**src/rtl/robot_pkg.sv**
```systemverilog
// Shared types for the robot control path.
//   cmd_t       : decoded command from the control FSM outputs {Z1,Z2}
//   drv_state_t : motor driver FSM state (3-bit, exported on state_o)
//   decode_cmd  : maps {Z1,Z2} to a command; Z2 (brake) has priority
package robot_pkg;

  typedef enum logic [1:0] {
    CMD_STOP  = 2'd0,
    CMD_DRIVE = 2'd1,
    CMD_BRAKE = 2'd2
  } cmd_t;

  typedef enum logic [2:0] {
    IDLE  = 3'd0,
    DRIVE = 3'd1,
    COAST = 3'd2,
    DEAD  = 3'd3,
    BRAKE = 3'd4
  } drv_state_t;

  function automatic cmd_t decode_cmd(input logic z1, input logic z2);
    if (z2)      return CMD_BRAKE;
    else if (z1) return CMD_DRIVE;
    else         return CMD_STOP;
  endfunction

endpackage

```
**src/rtl/robot_pwm_gen.sv**
```systemverilog
// Free-running PWM generator.
//   clk, reset : system clock, synchronous active-high reset
//   en         : gate; pwm is held low when en=0
//   duty       : compare value; pwm high while pwm_cnt < duty (duty=0 -> always low)
//   pwm        : PWM output
// Period is 2^PWM_BITS cycles; the counter wraps naturally.
module robot_pwm_gen #(
  parameter int PWM_BITS = 8
) (
  input  logic                clk,
  input  logic                reset,
  input  logic                en,
  input  logic [PWM_BITS-1:0] duty,
  output logic                pwm
);

  logic [PWM_BITS-1:0] pwm_cnt;

  always_ff @(posedge clk) begin
    if (reset) pwm_cnt <= '0;
    else       pwm_cnt <= pwm_cnt + PWM_BITS'(1);
  end

  assign pwm = en && (pwm_cnt < duty);

endmodule

```
**src/rtl/robot_motor_driver.sv**
```systemverilog
// H-bridge leg driver: ramped PWM high side, low-side brake, break-before-make
// dead time between the two.
//   clk, reset : system clock, synchronous active-high reset
//   Z1, Z2     : forward-drive and brake requests from the control FSM
//   hs_en      : high-side enable (PWM), only in DRIVE/COAST
//   ls_en      : low-side enable, only in BRAKE
//   duty       : current PWM duty
//   at_speed   : full duty reached while in DRIVE
//   state_o    : FSM state for debug
module robot_motor_driver
  import robot_pkg::*;
#(
  parameter int PWM_BITS    = 8,
  parameter int RAMP_STEP   = 16,
  parameter int RAMP_DIV    = 4,
  parameter int DEAD_CYCLES = 2,
  parameter int BRAKE_MIN   = 8
) (
  input  logic                clk,
  input  logic                reset,
  input  logic                Z1,
  input  logic                Z2,
  output logic                hs_en,
  output logic                ls_en,
  output logic [PWM_BITS-1:0] duty,
  output logic                at_speed,
  output logic [2:0]          state_o
);

  localparam int RW = (RAMP_DIV    > 1) ? $clog2(RAMP_DIV)    : 1;
  localparam int DW = (DEAD_CYCLES > 1) ? $clog2(DEAD_CYCLES) : 1;
  localparam int BW = (BRAKE_MIN   > 1) ? $clog2(BRAKE_MIN)   : 1;

  localparam logic [RW-1:0] RAMP_LAST = RW'(RAMP_DIV - 1);
  localparam logic [DW-1:0] DEAD_LAST = DW'(DEAD_CYCLES - 1);
  localparam logic [BW-1:0] BRK_LAST  = BW'(BRAKE_MIN - 1);

  // Saturating ramp arithmetic: duty never wraps in either direction.
  function automatic logic [PWM_BITS-1:0] sat_up(input logic [PWM_BITS-1:0] d);
    logic [PWM_BITS:0] s;
    s = {1'b0, d} + (PWM_BITS+1)'(RAMP_STEP);
    if (s[PWM_BITS]) return '1;
    else             return s[PWM_BITS-1:0];
  endfunction

  function automatic logic [PWM_BITS-1:0] sat_down(input logic [PWM_BITS-1:0] d);
    if ({1'b0, d} <= (PWM_BITS+1)'(RAMP_STEP)) return '0;
    else                                       return d - PWM_BITS'(RAMP_STEP);
  endfunction

  cmd_t                cmd_p1;
  drv_state_t          state, state_nx;
  drv_state_t          target, target_nx;
  logic [PWM_BITS-1:0] duty_nx, duty_up, duty_dn;
  logic [RW-1:0]       ramp_cnt, ramp_nx;
  logic [DW-1:0]       dead_cnt, dead_nx;
  logic [BW-1:0]       brk_cnt, brk_nx;
  logic                ramp_step;
  logic                pwm;

  assign duty_up   = sat_up(duty);
  assign duty_dn   = sat_down(duty);
  assign ramp_step = (ramp_cnt == RAMP_LAST);

  // ---- Stage p1: registered command, FSM and counters ----
  always_ff @(posedge clk) begin
    if (reset) begin
      cmd_p1   <= CMD_STOP;
      state    <= IDLE;
      target   <= IDLE;
      duty     <= '0;
      ramp_cnt <= '0;
      dead_cnt <= '0;
      brk_cnt  <= '0;
    end else begin
      cmd_p1   <= decode_cmd(Z1, Z2);
      state    <= state_nx;
      target   <= target_nx;
      duty     <= duty_nx;
      ramp_cnt <= ramp_nx;
      dead_cnt <= dead_nx;
      brk_cnt  <= brk_nx;
    end
  end

  always_comb begin
    state_nx  = state;
    target_nx = target;
    duty_nx   = duty;
    ramp_nx   = ramp_cnt;
    dead_nx   = dead_cnt;
    brk_nx    = brk_cnt;
    case (state)
      IDLE: begin
        duty_nx = '0;
        if (cmd_p1 == CMD_DRIVE) begin
          state_nx = DRIVE;
          ramp_nx  = '0;
        end else if (cmd_p1 == CMD_BRAKE) begin
          // Nothing is conducting on the high side, so brake immediately.
          state_nx = BRAKE;
          brk_nx   = '0;
        end
      end
      DRIVE: begin
        if (cmd_p1 == CMD_BRAKE) begin
          state_nx  = DEAD;
          target_nx = BRAKE;
          duty_nx   = '0;
          dead_nx   = '0;
        end else if (cmd_p1 == CMD_STOP) begin
          state_nx = COAST;
          ramp_nx  = '0;
        end else begin
          ramp_nx = ramp_step ? '0 : ramp_cnt + RW'(1);
          if (ramp_step) duty_nx = duty_up;
        end
      end
      COAST: begin
        if (cmd_p1 == CMD_BRAKE) begin
          state_nx  = DEAD;
          target_nx = BRAKE;
          duty_nx   = '0;
          dead_nx   = '0;
        end else if (cmd_p1 == CMD_DRIVE) begin
          // Resume ramping from wherever the coast-down had reached.
          state_nx = DRIVE;
          ramp_nx  = '0;
        end else if (duty == '0) begin
          state_nx = IDLE;
        end else begin
          ramp_nx = ramp_step ? '0 : ramp_cnt + RW'(1);
          if (ramp_step) begin
            duty_nx = duty_dn;
            if (duty_dn == '0) state_nx = IDLE;
          end
        end
      end
      DEAD: begin
        // Commands are ignored here; the target state evaluates the next one.
        if (dead_cnt == DEAD_LAST) begin
          state_nx = target;
          ramp_nx  = '0;
          brk_nx   = '0;
        end else begin
          dead_nx = dead_cnt + DW'(1);
        end
      end
      BRAKE: begin
        if (brk_cnt != BRK_LAST) begin
          brk_nx = brk_cnt + BW'(1);
        end else if (cmd_p1 == CMD_STOP) begin
          state_nx = IDLE;
        end else if (cmd_p1 == CMD_DRIVE) begin
          state_nx  = DEAD;
          target_nx = DRIVE;
          dead_nx   = '0;
        end
      end
      default: begin
        state_nx = IDLE;
        duty_nx  = '0;
      end
    endcase
  end

  // ---- Output stage: combinational decode of registered state ----
  robot_pwm_gen #(.PWM_BITS(PWM_BITS)) u_pwm (
    .clk   (clk),
    .reset (reset),
    .en    ((state == DRIVE) || (state == COAST)),
    .duty  (duty),
    .pwm   (pwm)
  );

  assign hs_en    = pwm;
  assign ls_en    = (state == BRAKE);
  assign at_speed = (state == DRIVE) && (duty == '1);
  assign state_o  = state;

endmodule

```
**config.mk**
```make
export PLATFORM = ihp-sg13g2
export DESIGN_NAME = robot_motor_driver
export DESIGN_NICKNAME = d
export VERILOG_FILES = /design/src/rtl/robot_pkg.sv /design/src/rtl/robot_pwm_gen.sv /design/src/rtl/robot_motor_driver.sv
export SDC_FILE = /design/constraint.sdc
export NUM_CORES = 1
export LEC_CHECK = 0
export BUFFER_PORTS_ARGS = -buffer_cell sg13g2_buf_2
export CAP_MARGIN = 10
export CORE_UTILIZATION = 50
export CTS_BUF_LIST = sg13g2_buf_16
export DETAILED_ROUTE_END_ITERATION = 10
export GPL_ROUTABILITY_DRIVEN = 0
export PLACE_DENSITY = 0.77
export REMOVE_ABC_BUFFERS = 1
export SLEW_MARGIN = 20
export SYNTH_ARGS = -nofsm -noshare
export SYNTH_HDL_FRONTEND = slang
export SYNTH_HIERARCHICAL = 1
export SYNTH_SLANG_ARGS = --single-unit
```
**constraint.sdc**
```tcl
create_clock -name clk -period 1.1 [get_ports clk]
set_input_delay 0.165 -clock clk [delete_from_list [all_inputs] [get_ports clk]]
set_output_delay 0.165 -clock clk [all_outputs]
set_load 0.01 [all_outputs]
```
==> results of run 1 <==
-- logic make-up (layout without fill, tap and decap cells) --
kind of cell	after synthesis	count (layout)	share of synthesized area (%)
AOI/OAI and AO/OA	58	58	16.3
xor gates and xnor gates	8	8	3.23
buffers and inverters	23	134	6.36
DFF	29	29	39.5
muxes	1	1	0.505
other	2	29	0.404
and+or+nand+nor	132	132	33.7
-- sequential cells by signal, indices dropped and copies added, names as in the netlist --
register and cells:
ramp_cnt 2, target 2, brk_cnt 3, state_o 3
u_pwm/pwm_cnt 8, cmd_p1 2, dead_cnt 1, duty 8
-- per-layer routing --
metal / up-vias / routed length [µm]
Metal1: 1163 / -
Metal4: 4 / 970
Metal3: 137 / 3150
Metal2: 1027 / 4800
Metal5: - / 13
-- Yosys cell counts, types with 3 or more instances --
| cell type | n | area (µm²) |
|---|---|---|
| nor2_1 | 39 | 283 |
| dfrbpq_1 | 29 | 1420 |
| a21oi_1 | 28 | 254 |
| o21ai_1 | 16 | 145 |
| nand2_1 | 15 | 109 |
| nand2b_1 | 14 | 127 |
| inv_1 | 13 | 70.8 |
| nand3_1 | 13 | 118 |
| nor3_1 | 10 | 90.7 |
| a221oi_1 | 9 | 131 |
| nor2b_1 | 8 | 72.6 |
| nor4_1 | 6 | 65.3 |
| buf_4 | 5 | 72.6 |
| nand4_1 | 5 | 54.4 |
| xor2_1 | 5 | 72.6 |
| a22oi_1 | 4 | 43.4 |
| nand3b_1 | 4 | 50.8 |
| and2_1 | 3 | 27.2 |
| buf_8 | 3 | 70.8 |
| xnor2_1 | 3 | 43.5 |
-- path summary, 6_finish.rpt --
path / start / endpoint / cells past startpoint
worst min register to register: target[0] / target[0] / 2
worst max-delay path: duty[6] / duty[7] / 7
worst min-delay path: Z2 / cmd_p1[0] / 2
worst max register to register: duty[6] / duty[7] / 7
-- per-stage QoR --
stage	TNS [ns]	std cells	utilization (%)	setup WS (ns)	cell area, µm²
global placement	-0.488	361	62.2	-0.0542	4370
floorplan	-1.62	271	-	-0.246	3640
CTS	-0.572	386	74.4	-0.0949	5230
global route	-3.04	391	77.6	-0.246	5450
finish	-1.72	391	77.6	-0.182	5450
detailed placement	-0.926	361	62.2	-0.107	4370
-- where the power goes --
group / internal, W / switching (W) / total (W)
Sequential: 0.00156 / 0.0000660 / 0.00162
Clock: 0.00119 / 0.000425 / 0.00162
Combinational: 0.000546 / 0.000626 / 0.00117
Total: 0.00330 / 0.00112 / 0.00442
-- cell type report --
class | instances | area [µm²] | area share [%]
clock buffers | 9 | 408 | 7.49
clock inverters | 3 | 16.3 | 0.299
inverters | 14 | 85.3 | 1.56
multi-input cells | 199 | 2130 | 39.1
flip-flops and latches | 29 | 1440 | 26.4
tie cells | 29 | 210 | 3.86
repair buffers | 108 | 1160 | 21.3
-- layout by cell type (no fill, tap or decap), types with 2 or more instances in the layout --
cell type	n
xnor2_1	3
xor2_1	5
nand2_1	11
nand2b_1	13
nand3b_1	4
nand2_2	5
buf_1	55
inv_1	14
a21oi_2	12
buf_2	35
o21ai_1	16
or4_1	2
nand4_1	5
inv_2	2
dfrbpq_1	19
buf_16	10
buf_8	17
a21oi_1	16
nor2b_1	5
nor3_2	4
or2_1	2
nor2_2	8
nor3_1	7
nor4_2	7
dfrbpq_2	10
and3_1	2
and2_2	2
nor2_1	32
a22oi_1	4
nor2b_2	3
nand3_1	13
a221oi_1	9
nand2b_2	2
tiehi	29
-- repair_timing --
action	4_1_cts	5_1_grt
pin swaps	35	25
resized for setup	53	39
setup endpoints to repair	20	22
setup buffers	14	6
==> run_results.csv, run 1 <==
group,metric,value,unit
status,status,"finished, violations left",
status,violations,"negative setup slack",
setup_path,cp_slowest_stage_delay,0.20,ns
timing,finalHoldViolCount,0,
clock_tree,cts_tree,"built",
power_and_ir_drop,irDropWorstVdd,7210,µV
worst_hold_path,min_path_type,"primary input to register",
detailed_routing,drtPass1Iterations,5,
power_and_ir_drop,total_power,0.00442,W
synthesis,synthCells,253,
timing,skew,0.00271,ns
timing,min_period_over_period,117,%
floorplan,core,0.00703,mm²
setup_path,critPathLaunchType,"register",
clock_tree,cts_sinks,29,
timing,fin_crit,1.28,ns
synthesis,syn_area_per_cell,14.2,µm²
setup_path,path_class,"register to register",
clock_tree,clockRootBuffer,"buf_16",
grt,grt.metal4_usage,1.50,%
detailed_routing,wl_per_cell,22.8,µm
floorplan,start_util,51.2,%
power_and_ir_drop,powerDensity,809,mW/mm²
floorplan,num_tap_cells,0,
finish,nets,394,
setup_path,path_cells,"buf_8, nor4_2, a221oi_1, nor2_2, nor3_2, nand4_1, a221oi_1",
detailed_routing,routed-via-count,2331,
clock_tree,numCtsBuffers,9,
floorplan,die-width,120,µm
finish,syn2layout_area_growth,51.7,%
clock_tree,ctsHtreeMaxLevel,3,
grt,grt_busiest_layer,"Metal2",
detailed_routing,viasPerCell,5.96,
power_and_ir_drop,power_leakage,148,nW
grt,grt_max_degree,9,
setup_path,required,1.11,ns
setup_path,cp_max_fo,3,
setup_path,arrival,1.29,ns
timing,relSlewSlack,89.8,%
grt,antenna_found_initial,0,
detailed_routing,route.detailed.drc,0,
grt,grt_overflow,0,
flow_run,drv_cap,0,
timing,tightest_slew,0.255,ns
synthesis,ys_warn_count,4,
synthesis,syn-cell-area,0.00359,mm²
timing,drv_slew,0,
clock_tree,clk_latency,0.16,ns
detailed_routing,drt_wl_total,8.93,mm
finish,diodes,0,
synthesis,ys_types,36,
grt,use_metal3,11.0,%
synthesis,ys.flop_type,"dfrbpq_1",
timing,rsz0062_at_grt,"yes",
clock_tree,cts_buffer_depth,2,
setup_path,crit_buf_inv,1,
place,dpl.hpwl,5.70,mm
detailed_routing,drt_iter0_drc,177,
setup_path,cp_slowest_cell,"dfrbpq_2",
floorplan,die_y,120,µm
setup_path,r2r_setup_slack,-0.18,ns
setup_path,path_delay_family,"simple AND/OR/NAND/NOR gates",
timing,fin_hold_ws,0.136,ns
grt,grt_pass1_vias,2131,
detailed_routing,postRouteAntennaNets,0,
clock_tree,clk_pin_slew,0.02,ns
grt,grt_pass1_wl,13.3,mm
floorplan,io_pins,18,
timing,setup_viol,18,
finish,drive_above_1_share,30.7,%
clock_tree,ctsHoldBuffers,0,
place,port_buffers,17,
floorplan,dieArea,0.0143,mm²
setup_path,cpMostUsedCell,"a221oi_1",
timing,setup_slack,-0.182,ns
finish,n_fill_cell,293,
synthesis,yosys_register_bits,29,
timing,fmax,780,MHz
grt,grtUsageTotal,8.49,%
floorplan,rows,22,
synthesis,yosysSeqAreaShare,39.5,%
grt,grt_util_metal2,23.2,%
setup_path,end_kind,"register",
timing,fanout_violations,0,
Note: power is estimated with default switching activity, not from simulation.
==> run 2, diff against run 1 <==
==> constraint.sdc (replaced) <==
create_clock -name clk -period 1.1 [get_ports clk]
set_input_delay 0.22 -clock clk [delete_from_list [all_inputs] [get_ports clk]]
set_output_delay 0.22 -clock clk [all_outputs]
set_load 0.01 [all_outputs]
==> run_results.csv, run 2 (synthesized netlist as in run 1, its figures left out) <==
group,metric,value,unit
setup_path,cp_max_fo,4,
timing,rsz0062_at_grt,"yes",
timing,tns,-1.21,ns
power_and_ir_drop,powerDensity,813,mW/mm²
timing,drv_slew,0,
clock_tree,clockRootBuffer,"buf_16",
clock_tree,clk_latency,0.16,ns
setup_path,cp_slowest_cell,"dfrbpq_2",
floorplan,start_util,51.2,%
grt,grt_max_degree,9,
grt,antenna_found_initial,0,
grt,grt_pass1_wl,12.9,mm
setup_path,required,0.88,ns
power_and_ir_drop,power.share.sequential,36.2,%
clock_tree,ctsHtreeMaxLevel,3,
floorplan,dieArea,0.0143,mm²
setup_path,critPathLaunchType,"register",
detailed_routing,metal3WireLength,3.19,mm
finish,syn2layout_area_growth,54.2,%
finish,mostFrequentLayoutCells,"60 x buf_1, 41 x buf_2, 32 x nor2_1",
setup_path,cp_slowest_stage_delay,0.19,ns
setup_path,path_cells,"buf_8, nand2b_1, buf_1, nand4_1, nor4_1, nor3_1, buf_2",
detailed_routing,drtPass1Iterations,4,
clock_tree,clk_pin_slew,0.02,ns
detailed_routing,metal4WireLength,875,µm
place,dp.cells,362,
timing,fin_crit,1.27,ns
power_and_ir_drop,irDropWorstVdd,4390,µV
floorplan,core,0.00703,mm²
detailed_routing,route.detailed.drc,0,
finish,post-route-util,78.9,%
timing,fanout_violations,0,
place,port_buffers,17,
timing,setup_viol,18,
flow_run,drv_cap,0,
detailed_routing,viasPerCell,5.95,
power_and_ir_drop,p_int,0.00336,W
clock_tree,numCtsBuffers,9,
detailed_routing,drt_wl_total,9.00,mm
power_and_ir_drop,pwr-share-clk,36.0,%
power_and_ir_drop,switchingPower,0.00114,W
detailed_routing,drt_iter0_drc,253,
grt,grt_overflow,0,
finish,final_cells,402,
timing,tightest_slew,0.224,ns
finish,drive_above_1_share,32.8,%
grt,grtUsageTotal,8.15,%
finish,nets,405,
timing,setup_slack,-0.170,ns
worst_hold_path,min_path_type,"primary input to register",
detailed_routing,routedLengthmetal2,4.94,mm
clock_tree,cts_tree,"built",
timing,fin_hold_ws,0.181,ns
timing,fmax,787,MHz
floorplan,die_y,120,µm
finish,final_common_cell,"buf_1",
power_and_ir_drop,swShare,25.4,%
floorplan,num_tap_cells,0,
setup_path,path_class,"register to output pin",
power_and_ir_drop,power_leakage,144,nW
status,status,"finished, violations left",
floorplan,rows,22,
timing,relSlewSlack,91.1,%
place,dpl.hpwl,5.91,mm
timing,skew,0.00674,ns
power_and_ir_drop,p_comb_share,27.9,%
finish,n_fill_cell,281,
setup_path,end_kind,"output pin",
finish,diodes,0,
floorplan,die-width,120,µm
timing,finalHoldViolCount,0,
finish,reg.largest.list,"duty: 8 flops, u_pwm/pwm_cnt: 8 flops",
detailed_routing,routed-via-count,2393,
status,violations,"negative setup slack",
grt,grt_pass1_vias,2146,
clock_tree,cts_buffer_depth,2,
detailed_routing,wl_per_cell,22.4,µm
detailed_routing,postRouteAntennaNets,0,
setup_path,arrival,1.05,ns
timing,min_period_over_period,115,%
floorplan,io_pins,18,
clock_tree,cts_sinks,29,
place,pre_cts_ws,-0.117,ns
==> run 2: through the flow <==
stage	area, µm²	power (W)
3_5_place_dp	4380	0.00244
4_1_cts	5130	0.00425
3_3_place_gp	4380	0.00242
2_1_floorplan	3640	0.00206
5_1_grt	5540	0.00468
6_report	5540	0.00450
==> run 2: final timing paths <==
path	start	endpoint	slack [ns]	cells after the start
worst max-delay path	duty[6]	hs_en	-0.17	7
worst min-delay path	Z2	cmd_p1[0]	0.18	2
worst max register to register	state_o[2]	duty[6]	-0.14	9
worst min register to register	dead_cnt	dead_cnt	0.31	2
==> run 2: power groups by stage <==
stage               sequential (W)  combinational [W]  clock, W
detailed placement         0.00162           0.000817         0
finish                     0.00163            0.00125   0.00162
global route               0.00164            0.00135   0.00169
CTS                        0.00162           0.000991   0.00164
global placement           0.00162           0.000799         0
floorplan                  0.00163           0.000427         0
==> run 2: area by class of cell <==
class                      instances  area, µm²  share of cell area, %
inverter                          14       87.1                   1.57
multi-input combinational        199       2150                   38.8
timing repair buffer             119       1220                   22.1
clock inverter                     3       16.3                  0.295
clock buffer                       9        408                   7.37
sequential                        29       1440                   26.1
tie                               29        210                   3.80
==> run 2: timing repair <==
| item | 4_1_cts | 5_1_grt |
|---|---|---|
| endpoints found under the setup margin | 21 | 22 |
| setup buffers | 14 | 17 |
| endpoints found under the hold margin | 0 | 0 |
| pin swaps | 32 | 35 |
| cloned | 0 | 0 |
| hold buffers | 0 | 0 |
| gates resized for setup | 51 | 52 |
==> run 2: metal layers <==
| metal | part of all wire [%] | global-route usage [%] | vias to the layer above |
|---|---|---|---|
| Metal5 | 0 | 0 | - |
| Metal2 | 55 | 22.8 | 1056 |
| Metal3 | 35 | 10.9 | 145 |
| Metal1 | - | - | 1192 |
| Metal4 | 9.7 | 0.399 | 0 |
==> run 2: critical path, delay by kind of cell, from the launching register on <==
| family | cells | cell delay [ns] |
|---|---|---|
| buffers and inverters | 3 | 0.25 |
| and+or+nand+nor | 4 | 0.44 |
| DFF | 1 | 0.19 |
